--- src/rtl/seq_alu_if.sv ---
// seq_alu_if: request/result handshake bundle for seq_alu.
//   Request side : valid_i, ready_o, op_i[4:0], a_i, b_i
//   Result side  : valid_o, ready_i, result_o, zero_o, negative_o, err_o
//   Status       : busy_o (iterative operation in flight)
// master = requester/consumer (decode + writeback), slave = the ALU.
interface seq_alu_if #(
  parameter int XLEN = 32
);
  logic            valid_i;
  logic            ready_o;
  logic [4:0]      op_i;
  logic [XLEN-1:0] a_i;
  logic [XLEN-1:0] b_i;
  logic            valid_o;
  logic            ready_i;
  logic [XLEN-1:0] result_o;
  logic            zero_o;
  logic            negative_o;
  logic            err_o;
  logic            busy_o;

  modport master (
    output valid_i, op_i, a_i, b_i, ready_i,
    input  ready_o, valid_o, result_o, zero_o, negative_o, err_o, busy_o
  );

  modport slave (
    input  valid_i, op_i, a_i, b_i, ready_i,
    output ready_o, valid_o, result_o, zero_o, negative_o, err_o, busy_o
  );
endinterface

--- src/rtl/seq_alu.sv ---
// seq_alu: handshaked ALU. Base ops, SLT/SLTU, divide-by-zero and signed
// overflow divides finish in one cycle; other MUL*/DIV*/REM* ops iterate one
// bit per cycle on operand magnitudes, then apply sign correction.
// Ports:
//   clk_i  clock (rising edge)
//   rst_i  asynchronous active-high reset
//   bus    seq_alu_if.slave: request (valid_i/ready_o/op_i/a_i/b_i),
//          result (valid_o/ready_i/result_o/zero_o/negative_o/err_o), busy_o
module seq_alu #(
  parameter int XLEN      = 32,
  parameter bit EN_MULDIV = 1'b1
) (
  input logic      clk_i,
  input logic      rst_i,
  seq_alu_if.slave bus
);
  localparam int              SHW      = $clog2(XLEN);
  localparam logic [SHW:0]    CNT_INIT = (SHW+1)'(XLEN);
  localparam logic [SHW:0]    CNT_ONE  = (SHW+1)'(1);
  localparam logic [XLEN-1:0] MOST_NEG = {1'b1, {(XLEN-1){1'b0}}};

  typedef enum logic [1:0] {IDLE, ITER, DONE} state_t;

  function automatic logic [XLEN-1:0] mag(input logic [XLEN-1:0] v, input logic neg);
    return neg ? -v : v;
  endfunction

  state_t          state_q, state_d;
  logic [SHW:0]    count_q;
  logic [XLEN-1:0] result_q;
  logic            err_q;
  logic            ready, accept;

  // Iteration datapath: hi = partial product / remainder, lo = multiplier /
  // quotient, opnd = multiplicand / divisor magnitude.
  logic [XLEN-1:0] hi_q, lo_q, opnd_q;
  logic            mdiv_q, take_hi_q, neg_q;

  logic signed [XLEN-1:0] a_s, b_s;
  logic [SHW-1:0]  shamt;
  logic            a_neg, b_neg, sgn_a, sgn_b, neg_a, neg_b;
  logic            div_zero, div_ovf, fast;
  logic [XLEN-1:0] fast_res, imm_res;
  logic            imm_err, start_iter;
  logic [XLEN-1:0] init_lo, init_opnd;
  logic            init_neg, init_take_hi;

  logic [XLEN:0]     mul_sum, div_shift, div_diff;
  logic [XLEN-1:0]   hi_n, lo_n, fin_res, sel;
  logic [2*XLEN-1:0] prod, prod_adj;

  assign a_s      = bus.a_i;
  assign b_s      = bus.b_i;
  assign shamt    = bus.b_i[SHW-1:0];
  assign a_neg    = bus.a_i[XLEN-1];
  assign b_neg    = bus.b_i[XLEN-1];
  assign div_zero = (bus.b_i == '0);
  assign div_ovf  = (bus.a_i == MOST_NEG) && (bus.b_i == '1);
  // Signed divides (op[0]=0) also take the fast path on overflow.
  assign fast     = (bus.op_i[4:2] == 3'b101) && (div_zero || (div_ovf && !bus.op_i[0]));
  assign fast_res = div_zero ? (bus.op_i[1] ? bus.a_i : '1)
                             : (bus.op_i[1] ? '0 : bus.a_i);

  // Stage 0: decode the request, single-cycle results and iteration setup
  always_comb begin
    imm_res    = '0;
    imm_err    = 1'b0;
    start_iter = 1'b0;
    if (bus.op_i[2]) begin
      sgn_a = ~bus.op_i[0];
      sgn_b = ~bus.op_i[0];
    end else begin
      sgn_a = (bus.op_i[1:0] == 2'b01) || (bus.op_i[1:0] == 2'b10);
      sgn_b = (bus.op_i[1:0] == 2'b01);
    end
    neg_a        = sgn_a & a_neg;
    neg_b        = sgn_b & b_neg;
    init_take_hi = bus.op_i[2] ? bus.op_i[1] : (bus.op_i[1:0] != 2'b00);
    // Remainder follows the dividend; quotient/product follow sign mismatch.
    init_neg     = (bus.op_i[2] && bus.op_i[1]) ? neg_a : (neg_a ^ neg_b);
    init_lo      = bus.op_i[2] ? mag(bus.a_i, neg_a) : mag(bus.b_i, neg_b);
    init_opnd    = bus.op_i[2] ? mag(bus.b_i, neg_b) : mag(bus.a_i, neg_a);
    case (bus.op_i)
      5'b00000: imm_res = bus.a_i & bus.b_i;
      5'b00001: imm_res = bus.a_i | bus.b_i;
      5'b00010: imm_res = bus.a_i + bus.b_i;
      5'b00110: imm_res = bus.a_i - bus.b_i;
      5'b00011: imm_res = bus.a_i ^ bus.b_i;
      5'b00100: imm_res = bus.a_i << shamt;
      5'b00101: imm_res = bus.a_i >> shamt;
      5'b00111: imm_res = a_s >>> shamt;
      5'b01000: imm_res = {{(XLEN-1){1'b0}}, (a_s < b_s)};
      5'b01001: imm_res = {{(XLEN-1){1'b0}}, (bus.a_i < bus.b_i)};
      5'b10000, 5'b10001, 5'b10010, 5'b10011,
      5'b10100, 5'b10101, 5'b10110, 5'b10111: begin
        if (!EN_MULDIV)  imm_err    = 1'b1;
        else if (fast)   imm_res    = fast_res;
        else             start_iter = 1'b1;
      end
      default: imm_err = 1'b1;
    endcase
  end

  // Stage 1: one shift-add / restoring shift-subtract step, plus sign fix-up
  always_comb begin
    mul_sum   = {1'b0, hi_q} + (lo_q[0] ? {1'b0, opnd_q} : '0);
    div_shift = {hi_q, lo_q[XLEN-1]};
    div_diff  = div_shift - {1'b0, opnd_q};
    if (mdiv_q) begin
      if (!div_diff[XLEN]) begin
        hi_n = div_diff[XLEN-1:0];
        lo_n = {lo_q[XLEN-2:0], 1'b1};
      end else begin
        hi_n = div_shift[XLEN-1:0];
        lo_n = {lo_q[XLEN-2:0], 1'b0};
      end
    end else begin
      hi_n = mul_sum[XLEN:1];
      lo_n = {mul_sum[0], lo_q[XLEN-1:1]};
    end
    prod     = {hi_n, lo_n};
    prod_adj = neg_q ? -prod : prod;
    sel      = take_hi_q ? hi_n : lo_n;
    if (mdiv_q) fin_res = neg_q ? -sel : sel;
    else        fin_res = take_hi_q ? prod_adj[2*XLEN-1:XLEN] : prod_adj[XLEN-1:0];
  end

  always_comb begin
    state_d = state_q;
    ready   = 1'b0;
    case (state_q)
      IDLE: ready = 1'b1;
      ITER: if (count_q == CNT_ONE) state_d = DONE;
      DONE: begin
        ready = bus.ready_i;
        if (bus.ready_i && !bus.valid_i) state_d = IDLE;
      end
      default: state_d = IDLE;
    endcase
    if (bus.valid_i && ready) state_d = start_iter ? ITER : DONE;
  end

  assign accept = bus.valid_i & ready;

  always_ff @(posedge clk_i or posedge rst_i) begin
    if (rst_i) begin
      state_q  <= IDLE;
      count_q  <= '0;
      result_q <= '0;
      err_q    <= 1'b0;
    end else begin
      state_q <= state_d;
      if (accept && start_iter) begin
        count_q <= CNT_INIT;
        err_q   <= 1'b0;
      end else if (accept) begin
        result_q <= imm_res;
        err_q    <= imm_err;
      end else if (state_q == ITER) begin
        count_q <= count_q - CNT_ONE;
        if (count_q == CNT_ONE) result_q <= fin_res;
      end
    end
  end

  always_ff @(posedge clk_i) begin
    if (accept && start_iter) begin
      hi_q      <= '0;
      lo_q      <= init_lo;
      opnd_q    <= init_opnd;
      mdiv_q    <= bus.op_i[2];
      take_hi_q <= init_take_hi;
      neg_q     <= init_neg;
    end else if (state_q == ITER) begin
      hi_q <= hi_n;
      lo_q <= lo_n;
    end
  end

  assign bus.ready_o    = ready;
  assign bus.valid_o    = (state_q == DONE);
  assign bus.busy_o     = (state_q == ITER);
  assign bus.result_o   = result_q;
  assign bus.err_o      = err_q;
  assign bus.zero_o     = (result_q == '0);
  assign bus.negative_o = result_q[XLEN-1];
endmodule

--- src/flat_wrapper.sv ---
// flat-port wrapper written by rule: the top's interface ports become plain ports
module seq_alu_flat 
#(
  parameter int XLEN      = 32,
  parameter bit EN_MULDIV = 1'b1
)
  (clk_i, rst_i, bus_valid_i, bus_op_i, bus_a_i, bus_b_i, bus_ready_i, bus_ready_o, bus_valid_o, bus_result_o, bus_zero_o, bus_negative_o, bus_err_o, bus_busy_o);
  seq_alu_if #(.XLEN(XLEN)) bus_i ();
  input logic clk_i;
  input logic rst_i;
  input wire logic [$bits(bus_i.valid_i)-1:0] bus_valid_i;
  input wire logic [$bits(bus_i.op_i)-1:0] bus_op_i;
  input wire logic [$bits(bus_i.a_i)-1:0] bus_a_i;
  input wire logic [$bits(bus_i.b_i)-1:0] bus_b_i;
  input wire logic [$bits(bus_i.ready_i)-1:0] bus_ready_i;
  output wire logic [$bits(bus_i.ready_o)-1:0] bus_ready_o;
  output wire logic [$bits(bus_i.valid_o)-1:0] bus_valid_o;
  output wire logic [$bits(bus_i.result_o)-1:0] bus_result_o;
  output wire logic [$bits(bus_i.zero_o)-1:0] bus_zero_o;
  output wire logic [$bits(bus_i.negative_o)-1:0] bus_negative_o;
  output wire logic [$bits(bus_i.err_o)-1:0] bus_err_o;
  output wire logic [$bits(bus_i.busy_o)-1:0] bus_busy_o;
  assign bus_i.valid_i = bus_valid_i;
  assign bus_i.op_i = bus_op_i;
  assign bus_i.a_i = bus_a_i;
  assign bus_i.b_i = bus_b_i;
  assign bus_i.ready_i = bus_ready_i;
  assign bus_ready_o = bus_i.ready_o;
  assign bus_valid_o = bus_i.valid_o;
  assign bus_result_o = bus_i.result_o;
  assign bus_zero_o = bus_i.zero_o;
  assign bus_negative_o = bus_i.negative_o;
  assign bus_err_o = bus_i.err_o;
  assign bus_busy_o = bus_i.busy_o;
  seq_alu #(.XLEN(XLEN), .EN_MULDIV(EN_MULDIV)) u_core (.clk_i(clk_i), .rst_i(rst_i), .bus(bus_i));
endmodule
--- config.mk ---
export PLATFORM = ihp-sg13g2
export DESIGN_NAME = seq_alu_flat
export DESIGN_NICKNAME = d
export VERILOG_FILES = /design/src/rtl/seq_alu_if.sv /design/src/rtl/seq_alu.sv /design/src/flat_wrapper.sv
export SDC_FILE = /design/constraint.sdc
export NUM_CORES = 1
export LEC_CHECK = 0
export BUFFER_PORTS_ARGS = -buffer_cell sg13g2_buf_2
export CAP_MARGIN = 10
export CORE_MARGIN = 35
export CORE_UTILIZATION = 60
export DETAILED_ROUTE_END_ITERATION = 8
export PLACE_DENSITY = 0.85
export SYNTH_ARGS = -nofsm -noshare
export SYNTH_HDL_FRONTEND = slang
export SYNTH_SLANG_ARGS = --single-unit
--- constraint.sdc ---
create_clock -name clk_i -period 7.86 [get_ports clk_i]
set_input_delay 0 -clock clk_i [delete_from_list [all_inputs] [get_ports clk_i]]
set_output_delay 0 -clock clk_i [all_outputs]
set_load 0.01 [all_outputs]
==> summary.txt, run 1 <==
Run status
  • Outcome: finished with violations
  • Violated checks: max-fanout violations

Setup path
  • Required time of the critical path: 8.03 ns
  • Cell family with most CP delay: simple AND/OR/NAND/NOR gates
  • CP max stage delay: 0.35 ns
  • CP Cell Sequence: buf_1 -> nand2b_1 -> nand4_1 -> nor4_2 -> nand3b_1 -> or2_1 -> a21o_1 -> a21o_2 -> buf_1 -> buf_1 -> nand2_1 -> buf_1 -> nand4_1 -> nand4_1 -> a21oi_1 -> nor4_1 -> nand4_1 -> or3_1 -> nor4_2 -> a21oi_1 -> xor2_1 -> a21oi_1 -> nand2_1 -> a21o_1
  • Critical Path Sink Type: flip-flop
  • WP buf/inv: 4
  • Worst-path maximum fanout: 8
  • CP max stage cell: nand4_1
  • Crit Path Category: flip-flop to flip-flop
  • Crit path DAT: 4.93 ns
  • R2R setup slack: 3.10 ns
  • Startpoint Class: flip-flop

GRT
  • Vias in the first global route: 28597
  • Largest net degree at the start of global routing: 17
  • Initial antenna violation count: 0
  • Metal3 Use GR: 0.203
  • First-pass GRT wire length: 202000 um
  • Busiest layer in global routing: Metal2
  • Grt ovf: 0
  • Metal4 usage: 0.0318
  • GR Util All Layers: 0.139
  • GR Layer Usage Metal2: 0.340

Synthesis
  • Area leader, netlist: dfrbpq_1
  • Post-Syn Area: 47000 um2
  • Yosys warns: 1
  • Area contributors post-synth: dfrbpq_1 15%, o21ai_1 9.1%, nand2_1 7.5%
  • Yosys cell types: 39
  • Post-Synthesis Cells: 4207
  • Register area share after synthesis: 0.146
  • Top cell type's share of synthesized area: 0.146
  • Syn Area/Cell: 11.2 um2
  • Number of synthesized register bits: 140

Timing
  • Min Tclk post-route: 4.76 ns
  • Setup ws final: 3.10 ns
  • Fin Setup TNS: 0 ns
  • Count of pins over their slew limit: 0
  • Setup-failing EPs final: 0
  • Worst-Margin Slew: 0.690 ns
  • Tcrit/Tclk final: 0.605
  • Clock Skews: 0.00698 ns
  • RSZ-0062 raised after global routing: no
  • FMAX: 210 MHz
  • Max-fanout violation count: 1
  • Slew HR: 0.725
  • Final hold vios: 0

Placed design
  • DPL Wire Length: 111000 um
  • Gpl congestion: 0.615
  • Post-Place Setup Slack: 3.35 ns
  • Placed Cells: 4275
  • Port bufs: 110
  • DP Area: 46300 um2

CTS
  • Cts repair resizes: 0
  • Worst-path clk slew: 0.02 ns
  • Maximum buffer depth of the clock tree: 3
  • CTS sink count: 140
  • Clock buffer count from CTS: 49
  • CTS root buf: buf_16
  • H-tree depth: 5
  • Worst skew pair latency: 0.29 ns
  • Setup Buffers After CTS: 0
  • Post-CTS Hold Fix Bufs: 4
  • CTS tree: built

Drt
  • Via count: 32005
  • Initial DRC count: 3594
  • Pre-Repair DR Iteration Count: 5
  • Post-DR wirelength/cell: 31.2 um
  • DRC: 0
  • Vias per Instance: 7.37
  • DRT antenna net count: 0
  • Total length of routed wires: 136000 um

Finish
  • Most frequent cells in the layout: 487 x nand2_1, 484 x nor2_1, 469 x o21ai_1
  • Final core utilization: 0.630
  • Leading cell type in the layout, fill and taps excluded: nand2_1
  • N_diodes: 0
  • Nets: 4403
  • Post-route cell area: 48700 um2
  • Fraction of layout cells with a size suffix above 1: 0.0440
  • Synthesis-to-layout area growth: 3.48%
  • Final Non-Filler Cells: 4340

Hold path
  • Hold WC Path Type: primary input to flip-flop

Power and ir drop
  • Power Internal: 0.00388 W
  • Sw power: 0.00343 W
  • Clock share of power: 0.171
  • Switching share of total power: 0.469
  • Sequential power share: 0.226
  • PwrDens: 150 nW/um2
  • Peak VDD IR: 4.75 mV
  • Combinational power share: 0.604
  • LEAKAGE: 2010 nW

Floorplan
  • Starting Density: 0.609
  • Core box area: 77200 um2
  • Die W: 350 um
  • Row count: 73
  • Well Taps: 0
  • IO Pins: 111
  • Die height: 350 um
  • Die area: 122000 um2

Job
  • Number of max-cap violations: 0
==> cells by family after synthesis <==
logic type / synth area share
AND/OR/NAND/NOR: 0.320
XOR/XNOR: 0.0831
other: 0.000154
flip-flops: 0.146
AO/OA/AOI/OAI: 0.247
multiplexers: 0.0694
buffers and inverters: 0.135
==> path summary, 6_finish.rpt <==
path                                               startpoint  depth (start not counted)                                  end
min in group asynchronous                               rst_i                          3  u_core.bus.result_o[27]$_DFFE_PP0P_
hold / removal                                    bus_op_i[2]                          4   u_core.bus.result_o[0]$_DFFE_PP0P_
hold reg to reg            u_core.bus.result_o[4]$_DFFE_PP0P_                          2   u_core.bus.result_o[4]$_DFFE_PP0P_
setup / recovery                 u_core.hi_q[16]$_SDFFE_PP0P_                         24  u_core.bus.result_o[25]$_DFFE_PP0P_
setup reg to reg                 u_core.hi_q[16]$_SDFFE_PP0P_                         24  u_core.bus.result_o[25]$_DFFE_PP0P_
max in group asynchronous                               rst_i                          6        u_core.count_q[3]$_DFFE_PP0P_
==> routing by layer <==
metal / routed length (um) / share of wire
Metal2: 57200 / 0.42
Metal5: 753 / 0.0056
Metal3: 55300 / 0.41
Metal4: 22400 / 0.17
==> tightest hold or removal path: stages <==
cell	delay, ns
buf_2	0.09
nor3_1	0.08
nand4_1	0.09
a221oi_1	0.07
==> registers in the layout, summed over array words and instances (netlist names) <==
| signal | cells |
|---|---|
| u_core.count_q | 6 |
| u_core.mdiv_q | 1 |
| u_core.bus.err_o | 1 |
| u_core.state_q | 2 |
| u_core.lo_q | 32 |
| u_core.hi_q | 32 |
| u_core.neg_q | 1 |
| u_core.opnd_q | 32 |
| u_core.bus.result_o | 32 |
| u_core.take_hi_q | 1 |
==> final cells by class <==
cell class / count / area, um2
clock buffers: 49 / 2220
clock inverters: 12 / 65.3
fillers: 4304 / 28600
inverters: 132 / 735
multi-input cells: 3355 / 33800
flip-flops and latches: 140 / 6860
tie cells: 99 / 719
repair buffers: 553 / 4250
==> stage by stage <==
stage / power [W] / hold WS, ns
after floorplan: 0.00494 / 0.132
after global placement: 0.00573 / 0.204
after detailed placement: 0.00582 / 0.225
after CTS: 0.00713 / 0.00633
after global routing: 0.00769 / 0.0618
final: 0.00730 / 0.0861
==> cells in the mapped netlist <==
library cell	number
nor3_2	4
a21o_2	2
nor4_2	10
and3_1	28
a22oi_1	80
nand3b_1	16
mux2_1	165
nand2b_1	79
nor4_1	65
tiehi	1
a21oi_2	4
xor2_1	76
and2_1	76
nor2b_1	64
nor2_1	484
inv_2	6
or3_1	20
nand3_1	144
buf_2	89
or4_1	19
nor3_1	125
inv_4	1
nand2_1	487
xnor2_1	193
nor2b_2	3
or2_1	60
o21ai_1	469
mux4_1	7
a21o_1	100
buf_8	35
buf_1	362
a21oi_1	384
inv_1	125
nand4_1	63
dfrbpq_1	140
nand2_2	2
a221oi_1	112
buf_4	93
and4_1	14
==> power groups by stage <==
stage                     clock network (W)  registers, W  logic [W]
after global placement                    0       0.00163    0.00409
after floorplan                           0       0.00148    0.00346
after global routing                0.00128       0.00168    0.00473
after CTS                           0.00124       0.00164    0.00425
after detailed placement                  0       0.00164    0.00417
final                               0.00125       0.00165    0.00441
(Power assumes the default switching activity.)
==> run 2, diff against run 1 <==
--- a/config.mk
+++ b/config.mk
@@ -10,7 +10,7 @@
 export CORE_MARGIN = 35
 export CORE_UTILIZATION = 60
 export DETAILED_ROUTE_END_ITERATION = 8
-export PLACE_DENSITY = 0.85
+export PLACE_DENSITY = 0.88
 export SYNTH_ARGS = -nofsm -noshare
 export SYNTH_HDL_FRONTEND = slang
 export SYNTH_SLANG_ARGS = --single-unit
==> constraint.sdc (replaced) <==
create_clock -name clk_i -period 3.9 [get_ports clk_i]
set_input_delay 0 -clock clk_i [delete_from_list [all_inputs] [get_ports clk_i]]
set_output_delay 0 -clock clk_i [all_outputs]
set_load 0.01 [all_outputs]
==> summary.txt, run 2 (synthesized netlist as in run 1, its figures left out) <==
Run status
  • Outcome: finished with violations
  • Violated checks: max-fanout violations

Placed design
  • Gpl congestion: 0.613
  • Port bufs: 110
  • DPL Wire Length: 112000 um

CTS
  • CTS tree: built
  • H-tree depth: 5
  • CTS root buf: buf_16
  • Maximum buffer depth of the clock tree: 3
  • Worst skew pair latency: 0.30 ns
  • Worst-path clk slew: 0.02 ns
  • Clock buffer count from CTS: 49
  • CTS sink count: 140

Finish
  • N_diodes: 0
  • Most frequent cells in the layout: 540 x buf_1, 483 x nand2_1, 483 x nor2_1
  • Final core utilization: 0.647
  • Fraction of layout cells with a size suffix above 1: 0.0572
  • Nets: 4541
  • Synthesis-to-layout area growth: 6.28%
  • Leading cell type in the layout, fill and taps excluded: buf_1

Drt
  • Initial DRC count: 3873
  • Pre-Repair DR Iteration Count: 5
  • Max layer used: Metal5
  • Metal2 WL: 57700 um
  • Via count: 33397
  • DRT antenna net count: 0
  • Total length of routed wires: 142000 um
  • Wire length on Metal4: 26200 um
  • DRC: 0
  • Vias per Instance: 7.46
  • Post-DR wirelength/cell: 31.7 um
  • Routed Metal3 length: 56800 um

Setup path
  • Startpoint Class: flip-flop
  • Worst setup startpoint: u_core.hi_q[16]$_SDFFE_PP0P_
  • Crit Path Category: flip-flop to flip-flop
  • Critical Path Sink Type: flip-flop
  • Required time of the critical path: 4.07 ns
  • R2R setup slack: 0.02 ns
  • Worst setup endpoint: u_core.bus.result_o[29]$_DFFE_PP0P_
  • R2R cell count: 23
  • Worst-path maximum fanout: 7
  • Worst r2r dst: u_core.bus.result_o[29]$_DFFE_PP0P_
  • Crit path DAT: 4.06 ns
  • FF-to-FF Start: u_core.hi_q[16]$_SDFFE_PP0P_

Timing
  • Final hold vios: 0
  • FMAX: 257 MHz
  • Min Tclk post-route: 3.88 ns
  • Slew HR: 0.778
  • Count of pins over their slew limit: 0
  • Tcrit/Tclk final: 0.996
  • Max-fanout violation count: 1
  • Setup-failing EPs final: 0
  • Clock Skews: 0.0133 ns
  • Worst-Margin Slew: 0.556 ns

Floorplan
  • Die area: 122000 um2
  • Die W: 350 um
  • Row count: 73
  • Starting Density: 0.609
  • IO Pins: 111
  • Die height: 350 um
  • Core box area: 77200 um2
  • Well Taps: 0

Power and ir drop
  • Total power: 0.0153 W
  • Peak VDD IR: 11.9 mV
  • LEAKAGE: 1990 nW
  • PwrDens: 307 nW/um2

Hold path
  • Hold WC Path Type: primary input to flip-flop
  • Hold Path Cell Cnt: 5

GRT
  • Largest net degree at the start of global routing: 17
  • Grt ovf: 0
  • Vias in the first global route: 29313
  • GR Util All Layers: 0.144
  • First-pass GRT wire length: 209000 um
  • Initial antenna violation count: 0

Job
  • Number of max-cap violations: 0
run 2: final cells by class:
cell class | instances | area (um2)
multi-input cells | 3355 | 33900
fillers | 4030 | 27300
flip-flops and latches | 140 | 6870
repair buffers | 691 | 5430
clock buffers | 49 | 2220
inverters | 132 | 740
tie cells | 99 | 719
clock inverters | 12 | 65.3
run 2: worst min path at each step:
stage / start / endpoint / slack (ns)
after floorplan: bus_ready_i / u_core.state_q[1]$_DFFE_PP0P_ / 0.13
after global placement: bus_ready_i / u_core.state_q[1]$_DFFE_PP0P_ / 0.20
after detailed placement: bus_ready_i / u_core.state_q[1]$_DFFE_PP0P_ / 0.20
after CTS: bus_a_i[14] / u_core.lo_q[14]$_DFFE_PP_ / 0.09
after global routing: bus_a_i[14] / u_core.lo_q[14]$_DFFE_PP_ / 0.13
final: bus_a_i[14] / u_core.lo_q[14]$_DFFE_PP_ / 0.15
run 2: per-stage QoR:
step	std cells	TNS [ns]	hold WS, ns	setup WS (ns)	instance area [um2]
2_1_floorplan	4305	0	0.132	0.294	47700
3_3_place_gp	4352	0	0.203	0.0526	47000
3_5_place_dp	4352	-0.155	0.200	-0.0658	47000
4_1_cts	4419	0	0.0906	0.00398	49400
5_1_grt	4478	-1.74	0.127	-0.190	50000
6_report	4478	0	0.148	0.0162	50000
run 2: critical path, stage by stage, from the launching register on:
cell	delay, ns
dfrbpq_1	0.22
nand2b_2	0.17
a221oi_1	0.23
nor3_1	0.08
o21ai_1	0.16
nand2_2	0.10
a22oi_1	0.19
a21oi_2	0.15
buf_2	0.15
buf_2	0.13
nor4_1	0.22
nor4_2	0.11
a22oi_1	0.20
nand3b_1	0.15
buf_4	0.12
or2_1	0.16
or4_1	0.30
nor3_2	0.16
a21oi_1	0.11
xnor2_1	0.12
a21oi_1	0.14
mux2_1	0.16
a22oi_1	0.08
mux2_1	0.13
run 2: routing by layer:
metal,vias to the layer above,GRT usage
Metal1,14931,-
Metal2,15001,0.347
Metal3,3346,0.206
Metal4,119,0.0376
Metal5,-,0.000947
run 2: what timing repair did:
action | in CTS | in global routing
endpoints found under the setup margin | 9 | 26
hold buffers | 4 | 0
hold endpoints to repair | 7 | 0
resized for setup | 1 | 37
pin swaps | 3 | 43
setup buffers | 2 | 59
gates cloned | 0 | 0
run 2: where the power goes:
part	internal, W	switching, W	total (W)
sequential	0.00281	0.000487	0.00330
clock	0.00183	0.000714	0.00254
combinational	0.00344	0.00605	0.00949
total	0.00808	0.00725	0.0153
==> run 3, diff against run 2 <==
--- a/config.mk
+++ b/config.mk
@@ -7,7 +7,7 @@
 export LEC_CHECK = 0
 export BUFFER_PORTS_ARGS = -buffer_cell sg13g2_buf_2
 export CAP_MARGIN = 10
-export CORE_MARGIN = 35
+export CORE_MARGIN = 25
 export CORE_UTILIZATION = 60
 export DETAILED_ROUTE_END_ITERATION = 8
 export PLACE_DENSITY = 0.88
==> summary.txt, run 3 (synthesized netlist as in run 1, its figures left out) <==
Timing
  • Setup ws final: -0.0119 ns
  • Worst-Margin Slew: 0.917 ns
  • Tcrit/Tclk final: 1.00
  • Min Tclk post-route: 3.91 ns
  • Setup-failing EPs final: 2
  • Final hold vios: 0
  • Slew HR: 0.634
  • FMAX: 256 MHz
  • Clock Skews: 0.0123 ns
  • Count of pins over their slew limit: 0
  • Max-fanout violation count: 1

Drt
  • Initial DRC count: 4278
  • Pre-Repair DR Iteration Count: 5
  • Routed Metal3 length: 56200 um
  • Wire length on Metal4: 26000 um
  • DRT antenna net count: 0
  • Total length of routed wires: 140000 um
  • Vias per Instance: 7.51
  • Metal2 WL: 56900 um
  • Post-DR wirelength/cell: 31.5 um
  • Via count: 33370
  • DRC: 0

Floorplan
  • Starting Density: 0.610
  • Die area: 109000 um2
  • Well Taps: 0
  • Core box area: 77100 um2
  • Die height: 330 um
  • Die W: 330 um
  • Row count: 73
  • IO Pins: 111

Setup path
  • Required time of the critical path: 4.07 ns
  • Crit path DAT: 4.08 ns
  • Critical Path Sink Type: flip-flop
  • CP max stage cell: or3_2
  • WP buf/inv: 4
  • Worst-path maximum fanout: 7
  • CP max stage delay: 0.24 ns
  • Cell family with most CP delay: simple AND/OR/NAND/NOR gates
  • Crit Path Category: flip-flop to flip-flop
  • Startpoint Class: flip-flop
  • Most frequent CP cell: o21ai_1
  • CP Cell Sequence: nand2b_2 -> a221oi_1 -> nor3_1 -> o21ai_1 -> nand2_2 -> a22oi_1 -> a21o_2 -> buf_1 -> nand3_1 -> buf_4 -> and4_1 -> a221oi_1 -> nand4_1 -> nor4_2 -> nand4_1 -> buf_2 -> or3_2 -> nor4_2 -> buf_2 -> nor2_1 -> xnor2_1 -> o21ai_1 -> a21o_1 -> o21ai_1

Finish
  • Final core utilization: 0.645
  • Final Non-Filler Cells: 4444
  • Leading cell type in the layout, fill and taps excluded: buf_1
  • Synthesis-to-layout area growth: 5.70%
  • Fill cell count: 3982
  • N_diodes: 0
  • Nets: 4507
  • Fraction of layout cells with a size suffix above 1: 0.0599
  • Most frequent cells in the layout: 496 x buf_1, 486 x nand2_1, 483 x nor2_1

CTS
  • Maximum buffer depth of the clock tree: 3
  • Worst-path clk slew: 0.02 ns
  • CTS root buf: buf_16
  • Worst skew pair latency: 0.30 ns
  • CTS sink count: 140
  • Clock buffer count from CTS: 49
  • CTS tree: built
  • H-tree depth: 5

Placed design
  • Post-Place Setup Slack: 0.0194 ns
  • DPL Wire Length: 109000 um
  • Gpl congestion: 0.622
  • Placed Cells: 4336
  • Port bufs: 110

Power and ir drop
  • PwrDens: 309 nW/um2
  • Peak VDD IR: 11.6 mV
  • LEAKAGE: 2000 nW
  • Total power: 0.0153 W

GRT
  • First-pass GRT wire length: 207000 um
  • Initial antenna violation count: 0
  • Vias in the first global route: 29203
  • GR Util All Layers: 0.161
  • Largest net degree at the start of global routing: 17
  • Grt ovf: 0

Hold path
  • Hold WC Path Type: primary input to async pin

Job
  • Number of max-cap violations: 0

Run status
  • Outcome: finished with violations
  • Violated checks: max-fanout violations, negative setup slack
==> run 3: changes by cell type in the layout (fill, tap and decap cells not counted), sizes merged <==
cell and delta:
buf -32, dlygate4sd3 -2
==> run 3: layer usage <==
metal | track usage | vias up | part of all wire
Metal3 | 0.232 | 3358 | 0.40
Metal4 | 0.0409 | 169 | 0.19
Metal5 | 0.000538 | - | 0.0075
Metal1 | - | 14844 | -
Metal2 | 0.393 | 14999 | 0.41
==> run 3: final cells by class <==
| cell class | count | area, um2 | share of cell area |
|---|---|---|---|
| clock buffer | 49 | 2220 | 0.0447 |
| clock inverter | 12 | 65.3 | 0.00131 |
| inverter | 132 | 738 | 0.0149 |
| multi-input combinational | 3355 | 33900 | 0.683 |
| sequential | 140 | 6860 | 0.138 |
| tie | 99 | 719 | 0.0145 |
| timing repair buffer | 657 | 5150 | 0.104 |
==> run 3: metrics by stage <==
stage / hold slack (ns) / setup TNS (ns) / cell area, um2
floorplan: 0.132 / 0 / 47700
global placement: 0.197 / 0 / 46800
detailed placement: 0.215 / 0 / 46800
CTS: 0.00230 / -0.0147 / 49100
global route: -0.00934 / -0.539 / 49700
finish: 0.0378 / -0.0160 / 49700
==> run 3: report_power, final <==
group | internal, W | total [W] | switching [W]
clock | 0.00183 | 0.00253 | 0.000697
combinational | 0.00343 | 0.00948 | 0.00604
sequential | 0.00281 | 0.00333 | 0.000517
total | 0.00807 | 0.0153 | 0.00726
==> run 3: timing repair <==
action                     4_1_cts  5_1_grt
pin swaps                        2       33
hold endpoints to repair         3        0
setup buffers                    0       45
hold buffers                     2        0
gates resized for setup          2       45
setup endpoints to repair        6       25
==> run 3: worst register-to-register path, stage delays in order, from the launching register on <==
cell,delay (ns)
dfrbpq_1,0.21
nand2b_2,0.16
a221oi_1,0.21
nor3_1,0.08
o21ai_1,0.19
nand2_2,0.13
a22oi_1,0.20
a21o_2,0.20
buf_1,0.11
nand3_1,0.11
buf_4,0.12
and4_1,0.10
a221oi_1,0.20
nand4_1,0.23
nor4_2,0.19
nand4_1,0.11
buf_2,0.13
or3_2,0.24
nor4_2,0.15
buf_2,0.14
nor2_1,0.08
xnor2_1,0.14
o21ai_1,0.15
a21o_1,0.15
o21ai_1,0.06
==> run 3: worst paths after layout <==
| check | from | end | slack (ns) | depth (start not counted) |
|---|---|---|---|---|
| min in group clk_i | bus_op_i[4] | u_core.bus.result_o[0]$_DFFE_PP0P_ | 0.05 | 4 |
| max in group asynchronous | rst_i | u_core.bus.result_o[1]$_DFFE_PP0P_ | 3.10 | 5 |
| max reg2reg | u_core.hi_q[16]$_SDFFE_PP0P_ | u_core.bus.result_o[24]$_DFFE_PP0P_ | -0.01 | 24 |
| min reg2reg | u_core.bus.err_o$_DFFE_PP0P_ | u_core.bus.err_o$_DFFE_PP0P_ | 0.29 | 2 |
| max | u_core.hi_q[16]$_SDFFE_PP0P_ | u_core.bus.result_o[24]$_DFFE_PP0P_ | -0.01 | 24 |
| min | rst_i | u_core.bus.result_o[20]$_DFFE_PP0P_ | 0.04 | 2 |
